--- src/rtl/memc_pkg.sv ---
`default_nettype none
// ============================================================================
// Module   : memc_pkg
// Purpose  : Shared types and helpers for the multi-port memory controller.
//            Holds the channel-id width helper and the read-tag layout.
// Ports    : (package - none)
// Revision : 1.0 - initial release
// ============================================================================
package memc_pkg;

    // Largest supported channel count and the id width that covers it.
    // The tag is sized for the largest case so one struct serves every
    // NUM_CH; smaller configurations zero-extend their id into it.
    localparam int MAX_CH   = 8;
    localparam int TAG_ID_W = 3;

    // One read-tag pipeline stage: a valid flag plus the originating channel.
    typedef struct packed {
        logic                valid;
        logic [TAG_ID_W-1:0] id;
    } memc_tag_t;

    localparam int TAG_W = $bits(memc_tag_t);

    // Channel-id width. A single channel still needs a 1-bit pointer.
    function automatic int ch_w(input int n);
        return (n <= 1) ? 1 : $clog2(n);
    endfunction

endpackage
`default_nettype wire

--- src/rtl/memc_rr_arbiter.sv ---
`default_nettype none
// ============================================================================
// Module   : memc_rr_arbiter
// Purpose  : Combinational round-robin arbiter. Searches req_i starting at
//            ptr_i and wrapping modulo NUM_CH; grants the first requester.
// Ports    : req_i       - per-channel request
//            ptr_i       - priority pointer (channel searched first)
//            gnt_o       - one-hot grant
//            gnt_id_o    - encoded index of the granted channel
//            gnt_valid_o - a grant was issued this cycle
// Revision : 1.0 - initial release
// ============================================================================
module memc_rr_arbiter
    import memc_pkg::*;
#(
    parameter int NUM_CH = 2,
    parameter int CH_W   = 1
) (
    input  logic [NUM_CH-1:0] req_i,
    input  logic [CH_W-1:0]   ptr_i,
    output logic [NUM_CH-1:0] gnt_o,
    output logic [CH_W-1:0]   gnt_id_o,
    output logic              gnt_valid_o
);

    always_comb begin
        int  w_idx;
        logic w_found;
        gnt_o       = '0;
        gnt_id_o    = '0;
        w_found     = 1'b0;
        w_idx       = 0;
        for (int i = 0; i < NUM_CH; i++) begin
            // ptr_i is always < NUM_CH, so one subtraction performs the wrap.
            w_idx = int'(ptr_i) + i;
            if (w_idx >= NUM_CH) begin
                w_idx = w_idx - NUM_CH;
            end
            if (!w_found && req_i[w_idx]) begin
                w_found        = 1'b1;
                gnt_o[w_idx]   = 1'b1;
                gnt_id_o       = CH_W'(w_idx);
            end
        end
        gnt_valid_o = w_found;
    end

endmodule
`default_nettype wire

--- src/rtl/memc_multiport.sv ---
`default_nettype none
// ============================================================================
// Module   : memc_multiport
// Purpose  : N-channel controller for a single-port synchronous block RAM.
//            Round-robin arbitration, one registered RAM command per cycle,
//            and a tag pipeline that steers returning read data to the
//            requesting channel.
// Ports    : clk, reset           - clock, synchronous active-high reset
//            ch_req/ch_we         - per-channel request and write flag
//            ch_addr/ch_wr_data   - packed per-channel address / write data
//            ch_gnt               - one-hot combinational grant
//            ch_rd_valid          - one-hot read-data valid
//            ch_rd_data           - shared read data (bram_rd_data)
//            bram_*               - registered RAM command / RAM read data
// Revision : 1.0 - initial release
// ============================================================================
module memc_multiport
    import memc_pkg::*;
#(
    parameter int DATA_WIDTH = 8,
    parameter int ADDR_WIDTH = 12,
    parameter int NUM_CH     = 2,
    parameter int RD_LATENCY = 1
) (
    input  logic                         clk,
    input  logic                         reset,
    input  logic [NUM_CH-1:0]            ch_req,
    input  logic [NUM_CH-1:0]            ch_we,
    input  logic [NUM_CH*ADDR_WIDTH-1:0] ch_addr,
    input  logic [NUM_CH*DATA_WIDTH-1:0] ch_wr_data,
    output logic [NUM_CH-1:0]            ch_gnt,
    output logic [NUM_CH-1:0]            ch_rd_valid,
    output logic [DATA_WIDTH-1:0]        ch_rd_data,
    output logic                         bram_en,
    output logic                         bram_we,
    output logic [ADDR_WIDTH-1:0]        bram_addr,
    output logic [DATA_WIDTH-1:0]        bram_wr_data,
    input  logic [DATA_WIDTH-1:0]        bram_rd_data
);

    localparam int              CH_W    = ch_w(NUM_CH);
    localparam logic [CH_W-1:0] LAST_CH = CH_W'(NUM_CH - 1);

    logic [NUM_CH-1:0]     w_req_eff;
    logic [CH_W-1:0]       r_ptr_q;
    logic [CH_W-1:0]       w_ptr_d;
    logic [CH_W-1:0]       w_gnt_id;
    logic                  w_gnt_valid;
    logic                  w_sel_we;
    logic [ADDR_WIDTH-1:0] w_sel_addr;
    logic [DATA_WIDTH-1:0] w_sel_data;
    memc_tag_t             w_tag_d;
    memc_tag_t             r_tag_q [RD_LATENCY+1];

    // Grants are suppressed while reset is high so nothing is accepted
    // that the reset is about to discard.
    assign w_req_eff = reset ? '0 : ch_req;

    memc_rr_arbiter #(
        .NUM_CH (NUM_CH),
        .CH_W   (CH_W)
    ) u_arb (
        .req_i       (w_req_eff),
        .ptr_i       (r_ptr_q),
        .gnt_o       (ch_gnt),
        .gnt_id_o    (w_gnt_id),
        .gnt_valid_o (w_gnt_valid)
    );

    // Pointer moves to the channel after the winner; held when idle.
    always_comb begin
        w_ptr_d = r_ptr_q;
        if (w_gnt_valid) begin
            w_ptr_d = (w_gnt_id == LAST_CH) ? '0 : w_gnt_id + CH_W'(1);
        end
    end

    // Select the granted channel's command fields.
    always_comb begin
        w_sel_we   = 1'b0;
        w_sel_addr = '0;
        w_sel_data = '0;
        for (int k = 0; k < NUM_CH; k++) begin
            if (w_gnt_id == CH_W'(k)) begin
                w_sel_we   = ch_we[k];
                w_sel_addr = ch_addr[k*ADDR_WIDTH +: ADDR_WIDTH];
                w_sel_data = ch_wr_data[k*DATA_WIDTH +: DATA_WIDTH];
            end
        end
    end

    // Only reads get a tag; writes are acknowledged by the grant alone.
    always_comb begin
        w_tag_d       = '0;
        w_tag_d.valid = w_gnt_valid & ~w_sel_we;
        w_tag_d.id    = TAG_ID_W'(w_gnt_id);
    end

    always_ff @(posedge clk) begin
        if (reset) begin
            r_ptr_q      <= '0;
            bram_en      <= 1'b0;
            bram_we      <= 1'b0;
            bram_addr    <= '0;
            bram_wr_data <= '0;
            for (int s = 0; s <= RD_LATENCY; s++) begin
                r_tag_q[s] <= '0;
            end
        end else begin
            r_ptr_q <= w_ptr_d;
            bram_en <= w_gnt_valid;
            bram_we <= w_gnt_valid & w_sel_we;
            if (w_gnt_valid) begin
                bram_addr    <= w_sel_addr;
                bram_wr_data <= w_sel_data;
            end
            // Stage 0 lines up with bram_en; the last stage lines up with
            // the RAM's read data RD_LATENCY cycles later.
            r_tag_q[0] <= w_tag_d;
            for (int s = 1; s <= RD_LATENCY; s++) begin
                r_tag_q[s] <= r_tag_q[s-1];
            end
        end
    end

    always_comb begin
        ch_rd_valid = '0;
        for (int k = 0; k < NUM_CH; k++) begin
            ch_rd_valid[k] = !reset && r_tag_q[RD_LATENCY].valid &&
                             (r_tag_q[RD_LATENCY].id == TAG_ID_W'(k));
        end
    end

    assign ch_rd_data = bram_rd_data;

endmodule
`default_nettype wire

--- config.mk ---
export PLATFORM = asap7
export DESIGN_NAME = memc_multiport
export DESIGN_NICKNAME = d
export VERILOG_FILES = /design/src/rtl/memc_pkg.sv /design/src/rtl/memc_rr_arbiter.sv /design/src/rtl/memc_multiport.sv
export SDC_FILE = /design/constraint.sdc
export NUM_CORES = 1
export LEC_CHECK = 0
export BUFFER_PORTS_ARGS = -buffer_cell BUFx2_ASAP7_75t_R
export CAP_MARGIN = 10
export CELL_PAD_IN_SITES_DETAIL_PLACEMENT = 0
export CELL_PAD_IN_SITES_GLOBAL_PLACEMENT = 2
export CORE_MARGIN = 2
export CORE_UTILIZATION = 24
export CORNER = WC
export DETAILED_ROUTE_END_ITERATION = 10
export GPL_TIMING_DRIVEN = 0
export PLACE_DENSITY = 0.77
export SYNTH_ARGS = -nofsm -noshare
export SYNTH_HDL_FRONTEND = slang
export SYNTH_SLANG_ARGS = --single-unit
export TNS_END_PERCENT = 20
--- constraint.sdc ---
# times in ps, capacitances in fF
create_clock -name clk -period 300 [get_ports clk]
set_clock_uncertainty 15 [all_clocks]
set_input_delay 15 -clock clk [delete_from_list [all_inputs] [get_ports clk]]
set_output_delay 15 -clock clk [all_outputs]
set_load 2 [all_outputs]
==> flow_summary_export.csv, run 1 <==
group,metric,value,unit
sta,layout_setup_ws,-65.20,ps
placed_design,hpwl,531.8,um
status,violations,"setup timing",
critical_path,worstSetupStartpoint,"r_ptr_q",
power,vdd_drop_max,2008,uV
yosys,async_reset_ff_share,0,%
power,clockPowerShare,21.5,%
sta,min_period,365.2,ps
yosys,synth_top_area_cell,"DFFHQNx1",
power,leakage,433.8,nW
cells_and_area,num-fill-cells,473,
yosys,yosysUniqueCellTypes,23,
run,maxCapViolCount,0,
critical_path,critical_path_class,"register to output pin",
cells_and_area,post-route-util,44.24,%
clocking,root_buffer,"BUFx2",
power,p_int,0.0001542,W
route,drc,0,
global_route,grt_overflow,0,
power,p_sw,0.00005905,W
clocking,clk_latency,80,ps
power,power.density,5941,nW/um^2
critical_path,r2r_end,"bram_addr[1]",
cells_and_area,syn2layout_area_growth,77.10,%
cells_and_area,diodes,0,
sta,finalSetupViolCount,24,
cells_and_area,drive_gt1_share,68.05,%
clocking,cts_sinks,27,
cells_and_area,fin_nets,393,
yosys,syn_area_per_cell,0.1285,sq um
cells_and_area,multiInputGateArea,8.821,sq um
critical_path,reg2reg_setup_slack,-31,ps
cells_and_area,final_common_cell,"BUFx2",
power,pwr-share-comb,34.6,%
global_route,first_global_vias,2190,
critical_path,timing.rr.start,"r_ptr_q",
floorplan,num_rows,33,
yosys,synth_nets,212,
critical_path,crit_required,270,ps
power,swShare,27.63,%
floorplan,core_area,81.31,sq um
critical_path,arrival,335,ps
floorplan,initial_core_util,24.98,%
cells_and_area,register_area,7.873,sq um
yosys,ys_ff_latch,27,
clocking,clkTransAtPathRegs,77,ps
floorplan,die_area,174.2,sq um
clocking,clockBufferDepth,2,
global_route,grt_max_degree,16,
clocking,cts_buffers,3,
hold_path,hp-class,"input pin to register",
clocking,htreeDepth,1,
route,antenna_left,0,
route,drt-total-wl,741,um
floorplan,die_w,13.20,um
global_route,grt_usage,4.871,%
placed_design,dpl_worst_slack,-41.17,ps
critical_path,path_max_fanout,2,
sta,max_freq,2738,MHz
sta,hold_viol_final,0,
yosys,yosys_warnings,1,
yosys,netlist_instances,158,
power,p_seq_share,43.9,%
yosys,synth_top_area_share,38.77,%
critical_path,endpoint_kind,"output pin",
route,wl_per_cell,1.834,um
critical_path,r2r_cells,5,
placed_design,port_buffers,78,
route,dr.pass1.iters,3,
sta,slew_viol_final,0,
placed_design,gp_congestion,0.5278,
global_route,grt_pass1_wl,1106,um
yosys,ys_seq_area_share,38.77,%
sta,worst_pin_slew,77.09,ps
critical_path,startpoint_type,"register",
critical_path,endpoint,"ch_gnt[1]",
route,dr_total_vias,2193,
route,drt_iter0_markers,59,
status,outcome,"complete, but fails checks",
yosys,synth_area,20.31,sq um
floorplan,ios,88,
sta,finalCritPeriodShare,121.7,%
sta,relSlewSlack,75.91,%
route,vias_per_cell,5.428,
yosys,synthFlopType,"DFFHQNx1",
yosys,synth_area_leaders,"DFFHQNx1 (39%), AND3x1 (9.0%), AND4x1 (8.0%)",
floorplan,die_h,13.20,um
sta,rsz0062_at_grt,"yes",
cells_and_area,final_cell_mix,"BUFx2 (184), INVx1 (27), DFFHQNx1 (27)",
clocking,cts_tree,"done",
-- through the flow --
| stage | hold WS [ps] | setup TNS, ps | cell area, sq um | total power [W] | std cells |
|---|---|---|---|---|---|
| 2_1_floorplan | 19.37 | -86.53 | 20.34 | 0.0001313 | 158 |
| 3_3_place_gp | 22.48 | -446.6 | 27.95 | 0.0001525 | 302 |
| 3_5_place_dp | 22.72 | -464.2 | 27.95 | 0.0001526 | 302 |
| 4_1_cts | 0.4275 | -869.5 | 35.41 | 0.0002133 | 400 |
| 5_1_grt | 1.098 | -809.6 | 35.97 | 0.0002217 | 404 |
| 6_report | 0.8396 | -644.9 | 35.97 | 0.0002137 | 404 |
-- layer usage --
layer  vias to the layer above  routed length, um  GRT usage [%]
M1                         911                  -              -
M2                        1101                274          9.289
M3                         131                347          9.742
M4                          50                 68          2.663
M5                           0                 50          2.085
M6                           0                  0              0
M7                           -                  0              0
-- power groups by stage --
stage	sequential (W)	combinational [W]	clock, W
after global placement	0.0000972	0.0000553	0
final	0.0000939	0.0000739	0.0000459
after CTS	0.0000939	0.0000724	0.0000469
after detailed placement	0.0000972	0.0000554	0
after floorplan	0.0000970	0.0000343	0
after global routing	0.0000943	0.0000782	0.0000492
-- final cells by class --
type,instances,area share [%]
multi-input cells,77,24.52
plain buffers,23,6.486
inverters,29,3.689
repair buffers,178,36.89
well taps,66,5.351
flip-flops and latches,27,21.89
clock buffers,4,1.176
-- critical path, stage by stage (launching register included) --
cell and delay (ps):
DFFHQNx1 101, AND2x4 38, OR3x2 54, BUFx6f 30, INVx3 10, BUFx6f 22
-- how the worst min path moves through the flow --
| stage | depth (start not counted) | slack (ps) | end | start |
|---|---|---|---|---|
| detailed placement | 2 | 23 | r_tag_q[0][7] | reset |
| global route | 5 | 1 | bram_en | reset |
| floorplan | 2 | 19 | r_tag_q[0][4] | reset |
| finish | 5 | 0.8 | bram_en | reset |
| CTS | 5 | 0.4 | bram_en | reset |
| global placement | 2 | 22 | r_tag_q[0][4] | reset |
-- repair_timing --
| action | 4_1_cts | 5_1_grt |
|---|---|---|
| hold buffers | 91 | 1 |
| resized for setup | 7 | 8 |
| hold endpoints to repair | 26 | 1 |
| cloned | 0 | 2 |
| pin swaps | 2 | 13 |
| setup buffers | 4 | 2 |
| endpoints found under the setup margin | 24 | 27 |
-- sequential cells by signal, summed over array words and instances, names as in the netlist --
register	cells
bram_addr	12
bram_wr_data	8
r_tag_q	4
bram_en	1
bram_we	1
r_ptr_q	1
-- Yosys cell counts, types with 2 or more instances --
| library cell | count |
|---|---|
| BUFx6f | 3 |
| AND3x1 | 21 |
| AND4x2 | 5 |
| AND4x1 | 16 |
| NOR2x1 | 4 |
| NAND2x1 | 2 |
| AO221x2 | 10 |
| AO221x1 | 10 |
| OA21x2 | 2 |
| INVx1 | 28 |
| BUFx2 | 14 |
| BUFx5 | 6 |
| DFFHQNx1 | 27 |
-- cells by family (layout without fill, tap and decap cells) --
family | Yosys count | in the layout | synth area share (%)
buffers and inverters | 54 | 234 | 18.09
and+or+nand+nor | 53 | 53 | 25.41
DFF | 27 | 27 | 38.77
AOI/OAI and AO/OA | 24 | 24 | 17.73
(Power assumes the default switching activity.)
==> run 2, diff against run 1 <==
Clock period 300 ps to 330 ps, I/O delays scaled along.
==> run 2 against run 1 <==
- the flow still finishes with violations (setup timing)
- final cell count up 0.74%
- first-iteration DRC count down 15%
- flip-flop and latch count unchanged
- critical path depth up 2
- die area unchanged
- critical endpoint is now bram_wr_data[4]
- highest routed layer unchanged
==> flow_summary_export.csv, run 2 (synthesis results as in run 1) <==
group,metric,value,unit
critical_path,worst_path_most_repeated_cell,"BUFx2",
critical_path,critical_path_class,"register to register",
cells_and_area,final_cell_count_no_fill,407,
cells_and_area,fin_nets,396,
critical_path,path_max_fanout,5,
route,wl_per_cell,1.803,um
status,violations,"setup timing",
clocking,clk_latency,80,ps
clocking,htreeDepth,1,
sta,min_period,369.9,ps
sta,finalSetupViolCount,23,
power,swShare,27.87,%
critical_path,max_stage_delay,102,ps
run,maxCapViolCount,0,
critical_path,crit_required,375,ps
critical_path,endpoint_kind,"register",
floorplan,ios,88,
cells_and_area,syn2layout_area_growth,77.67,%
sta,finalCritPeriodShare,112.1,%
cells_and_area,drive_gt1_share,68.33,%
clocking,clkTransAtPathRegs,80,ps
critical_path,worstSetupStartpoint,"r_ptr_q",
route,dr_total_vias,2189,
cells_and_area,largest_register_ffs,12,
cells_and_area,multiInputGateArea,8.821,sq um
power,p_sw,0.00005442,W
cells_and_area,regMostFlops,"bram_addr",
critical_path,arrival,415,ps
route,antenna_left,0,
power,pwr-share-comb,34.6,%
floorplan,core_area,81.31,sq um
clocking,root_buffer,"BUFx2",
hold_path,hold_start,"ch_req[1]",
sta,worst_pin_slew,79.96,ps
sta,layout_setup_ws,-39.93,ps
sta,relSlewSlack,75.01,%
power,clockPowerShare,21.7,%
placed_design,dp.cells,302,
route,dr.pass1.iters,3,
global_route,grt_pass1_wl,1109,um
cells_and_area,final_cell_mix,"BUFx2 (190), INVx1 (27), DFFHQNx1 (27)",
hold_path,hp-class,"input pin to register",
clocking,cts_sinks,27,
cells_and_area,diodes,0,
power,p_total,0.0001953,W
critical_path,r2r_cells,7,
route,drt-total-wl,734,um
placed_design,hpwl,527.9,um
global_route,grt_usage,4.855,%
cells_and_area,final_common_cell,"BUFx2",
placed_design,port_buffers,78,
cells_and_area,largest_registers,"bram_addr (12), bram_wr_data (8), r_tag_q (4)",
global_route,grt_max_degree,16,
critical_path,cp_cell_sequence,"BUFx2 -> BUFx3 -> NAND2x2 -> BUFx2 -> AND4x1 -> BUFx2 -> AO221x2",
power,vdd_drop_max,1623,uV
floorplan,num_rows,33,
placed_design,gp_congestion,0.5276,
hold_path,holdPathEnd,"bram_wr_data[1]",
power,power.density,5412,nW/um^2
route,drt_iter0_markers,50,
hold_path,min_delay_path_depth,4,
floorplan,initial_core_util,24.98,%
sta,setup_tns,-506.8,ps
critical_path,cpMaxStageDelayCell,"DFFHQNx1",
floorplan,die_w,13.20,um
floorplan,die_area,174.2,sq um
cells_and_area,post-route-util,44.38,%
sta,max_freq,2703,MHz
sta,hold_viol_final,0,
power,leakage,431.4,nW
status,outcome,"complete, but fails checks",
route,drc,0,
route,vias_per_cell,5.378,
clocking,cts_tree,"done",
cells_and_area,num-fill-cells,468,
floorplan,die_h,13.20,um
global_route,grt_overflow,0,
cells_and_area,register_area,7.873,sq um
critical_path,reg2reg_setup_slack,-40,ps
clocking,cts_buffers,3,
power,p_int,0.0001404,W
clocking,clockBufferDepth,2,
sta,slew_viol_final,0,
sta,rsz0062_at_grt,"yes",
critical_path,r2r_end,"bram_wr_data[4]",
global_route,first_global_vias,2215,
power,p_seq_share,43.7,%
critical_path,timing.rr.start,"r_ptr_q",
critical_path,startpoint_type,"register",
[run 2: cell count changes in the layout (fill, tap and decap cells not counted), sizes merged]
cell	previous run	this run
BUF	205	208
[run 2: what timing repair did]
action	in CTS	in global routing
hold buffers	93	1
pin swaps	2	2
hold endpoints to repair	26	1
cloned	0	2
endpoints found under the setup margin	13	22
setup buffers	5	2
gates resized for setup	8	6
[run 2: power by group through the flow]
stage / Clock, W / Sequential, W / Combinational [W]
after floorplan: 0 / 0.0000882 / 0.0000311
after global placement: 0 / 0.0000884 / 0.0000502
after detailed placement: 0 / 0.0000884 / 0.0000503
after CTS: 0.0000427 / 0.0000854 / 0.0000662
after global routing: 0.0000452 / 0.0000857 / 0.0000716
final: 0.0000423 / 0.0000853 / 0.0000676
[run 2: how the worst max path moves through the flow]
stage                                 end  slack (ps)  depth (start not counted)
final                     bram_wr_data[4]         -40                          7
after global routing            ch_gnt[1]         -50                          5
after CTS                       ch_gnt[1]         -39                          5
after detailed placement        ch_gnt[1]         -17                          6
after global placement          ch_gnt[1]         -17                          6
after floorplan                   bram_we          18                          4
[run 2: final cells by class]
cell class | count | area share [%]
Multi-Input combinational cell | 77 | 24.44
Buffer | 23 | 6.465
Timing Repair Buffer | 181 | 37.09
Clock buffer | 4 | 1.172
Tap cell | 66 | 5.333
Sequential cell | 27 | 21.82
Inverter | 29 | 3.677
[run 2: critical path, delay by kind of cell, from the launching register on]
family / cells / cell delay [ps]
flip-flops: 1 / 102
buffers and inverters: 4 / 132
AND/OR/NAND/NOR: 2 / 72
AO/OA/AOI/OAI: 1 / 28
[run 2: metal layers]
| metal | routed length [um] | part of all wire, % | vias to the layer above | track usage, % |
|---|---|---|---|---|
| M4 | 71 | 9.7 | 47 | 2.574 |
| M6 | 0 | 0 | 0 | 0 |
| M3 | 338 | 46 | 124 | 9.895 |
| M1 | - | - | 917 | - |
| M5 | 47 | 6.4 | 0 | 1.879 |
| M2 | 277 | 38 | 1101 | 9.282 |
| M7 | 0 | 0 | - | 0 |
[run 2: through the flow]
step	hold slack (ps)	area, sq um	setup slack [ps]
after floorplan	20.71	20.31	18.06
after global placement	24.00	27.92	-17.12
after detailed placement	24.51	27.92	-16.51
after CTS	0.8871	35.55	-39.48
after global routing	6.329	36.09	-50.09
final	10.13	36.09	-39.93
==> run 3, diff against run 2 <==
Settings changed: CTS_BUF_LIST set to BUFx8_ASAP7_75t_R.
==> run 3 against run 2 <==
- the flow still finishes with violations (setup timing)
- routed wire length fell by 7.6%
- total power fell by 0.50%
- clock-buffer cell count fell by 1
- non-clock buffer count fell by 51
- register-to-register slack improved by 43 ps
- global-route usage fell by 0.33 points
- utilization fell by 4.5 points
- clock power rose by 18%
- setup slack improved by 30 ps
==> flow_summary_export.csv, run 3 (synthesis results as in run 1) <==
group,metric,value,unit
status,outcome,"complete, but fails checks",
status,violations,"setup timing",
critical_path,reg2reg_setup_slack,3,ps
sta,rsz0062_at_grt,"yes",
critical_path,startpoint_type,"register",
cells_and_area,drive_gt1_share,62.76,%
sta,finalSetupViolCount,2,
critical_path,endpoint_kind,"output pin",
clocking,root_buffer,"BUFx8",
clocking,clockBufferDepth,2,
cells_and_area,largest_registers,"bram_addr (12), bram_wr_data (8), r_tag_q (4)",
cells_and_area,final_cell_mix,"BUFx2 (137), INVx1 (27), DFFHQNx1 (27)",
route,dr.pass1.iters,3,
critical_path,worst_path_most_repeated_cell,"BUFx6f",
clocking,clkTransAtPathRegs,29,ps
critical_path,r2r_cells,5,
floorplan,core_area,81.31,sq um
sta,min_period,340.0,ps
cells_and_area,regMostFlops,"bram_addr",
floorplan,initial_core_util,24.98,%
clocking,clk_latency,67,ps
cells_and_area,final_cell_count_no_fill,356,
sta,layout_setup_ws,-10.05,ps
sta,slew_viol_final,0,
hold_path,hp-class,"input pin to register",
cells_and_area,fin_nets,345,
global_route,first_global_vias,1945,
global_route,grt_overflow,0,
power,vdd_drop_max,2178,uV
sta,hold_viol_final,0,
floorplan,ios,88,
route,antenna_left,0,
power,power.density,5987,nW/um^2
floorplan,num_rows,33,
critical_path,timing.rr.start,"r_ptr_q",
sta,max_freq,2941,MHz
critical_path,path_max_fanout,2,
critical_path,arrival,309,ps
critical_path,critical_path_class,"register to output pin",
cells_and_area,final_common_cell,"BUFx2",
route,drt-total-wl,678,um
sta,finalCritPeriodShare,103.0,%
sta,relSlewSlack,82.22,%
placed_design,dp.cells,302,
route,wl_per_cell,1.904,um
floorplan,die_w,13.20,um
clocking,cts_sinks,27,
placed_design,gp_congestion,0.5276,
critical_path,cpMaxStageDelayCell,"DFFHQNx1",
hold_path,min_delay_path_depth,4,
route,dr_total_vias,1956,
cells_and_area,syn2layout_area_growth,59.80,%
hold_path,holdPathEnd,"r_tag_q[0][3]",
sta,worst_pin_slew,56.91,ps
cells_and_area,largest_register_ffs,12,
clocking,htreeDepth,1,
power,leakage,385.0,nW
global_route,grt_max_degree,16,
hold_path,hold_start,"ch_we[0]",
floorplan,die_h,13.20,um
placed_design,dpl_worst_slack,-16.51,ps
placed_design,hpwl,527.9,um
critical_path,r2r_end,"bram_addr[2]",
route,vias_per_cell,5.494,
run,maxCapViolCount,0,
floorplan,die_area,174.2,sq um
clocking,cts_buffers,3,
placed_design,port_buffers,78,
critical_path,cp_cell_sequence,"AND2x4 -> OR3x2 -> BUFx6f -> INVx3 -> BUFx6f",
critical_path,crit_required,299,ps
global_route,grt_usage,4.528,%
route,drt_iter0_markers,54,
clocking,cts_tree,"done",
route,drc,0,
global_route,grt_pass1_wl,1020,um
cells_and_area,diodes,0,
critical_path,max_stage_delay,88,ps
[run 3: cell type report]
cell class / count / area [sq um]
buffer: 24 / 2.362
clock buffer: 3 / 0.5249
clock inverter: 1 / 0.05832
fill: 449 / 48.86
inverter: 29 / 1.327
multi-input combinational: 77 / 8.821
sequential: 27 / 7.873
tap: 66 / 1.925
timing repair buffer: 129 / 9.564
[run 3: critical path, delay by kind of cell (launching register included)]
family / cells / cell delay [ps]
and+or+nand+nor: 2 / 91
buffers and inverters: 3 / 61
DFF: 1 / 88
[run 3: through the flow]
stage / hold slack [ps] / area [sq um] / power [W] / setup TNS [ps] / util, %
2_1_floorplan: 20.71 / 20.31 / 0.0001193 / 0 / -
3_3_place_gp: 24.00 / 27.92 / 0.0001385 / -18.03 / 34.34
3_5_place_dp: 24.51 / 27.92 / 0.0001387 / -16.53 / 34.34
4_1_cts: 7.010 / 32.28 / 0.0001958 / -13.78 / 39.70
5_1_grt: 8.106 / 32.46 / 0.0002014 / -71.34 / 39.91
6_report: 6.465 / 32.46 / 0.0001943 / -12.52 / 39.91
[run 3: how the worst max path moves through the flow]
stage,start,endpoint,cells after the start
finish,r_ptr_q,ch_gnt[1],5
global route,r_ptr_q,ch_gnt[1],5
CTS,r_ptr_q,ch_gnt[1],5
detailed placement,r_ptr_q,ch_gnt[1],6
global placement,r_ptr_q,ch_gnt[1],6
floorplan,r_ptr_q,bram_we,4
[run 3: routing by layer]
| metal | vias up | routed length, um | track usage [%] |
|---|---|---|---|
| M2 | 972 | 273 | 9.143 |
| M5 | 0 | 45 | 1.787 |
| M6 | 0 | 0 | 0 |
| M1 | 815 | - | - |
| M3 | 122 | 294 | 8.671 |
| M7 | - | 0 | 0 |
| M4 | 47 | 65 | 2.551 |
[run 3: what timing repair did]
item | CTS | global route
pin swaps | 2 | 0
cloned | 0 | 1
hold buffers | 46 | 0
setup buffers | 4 | 0
resized for setup | 8 | 3
endpoints found under the hold margin | 25 | 0
endpoints found under the setup margin | 1 | 21
[run 3: where the power goes]
| group | leakage (nW) | total (W) | internal, W | switching, W |
|---|---|---|---|---|
| sequential | 77.1 | 0.0000857 | 0.0000838 | 0.00000182 |
| combinational | 297 | 0.0000589 | 0.0000333 | 0.0000253 |
| clock | 10.6 | 0.0000498 | 0.0000250 | 0.0000248 |
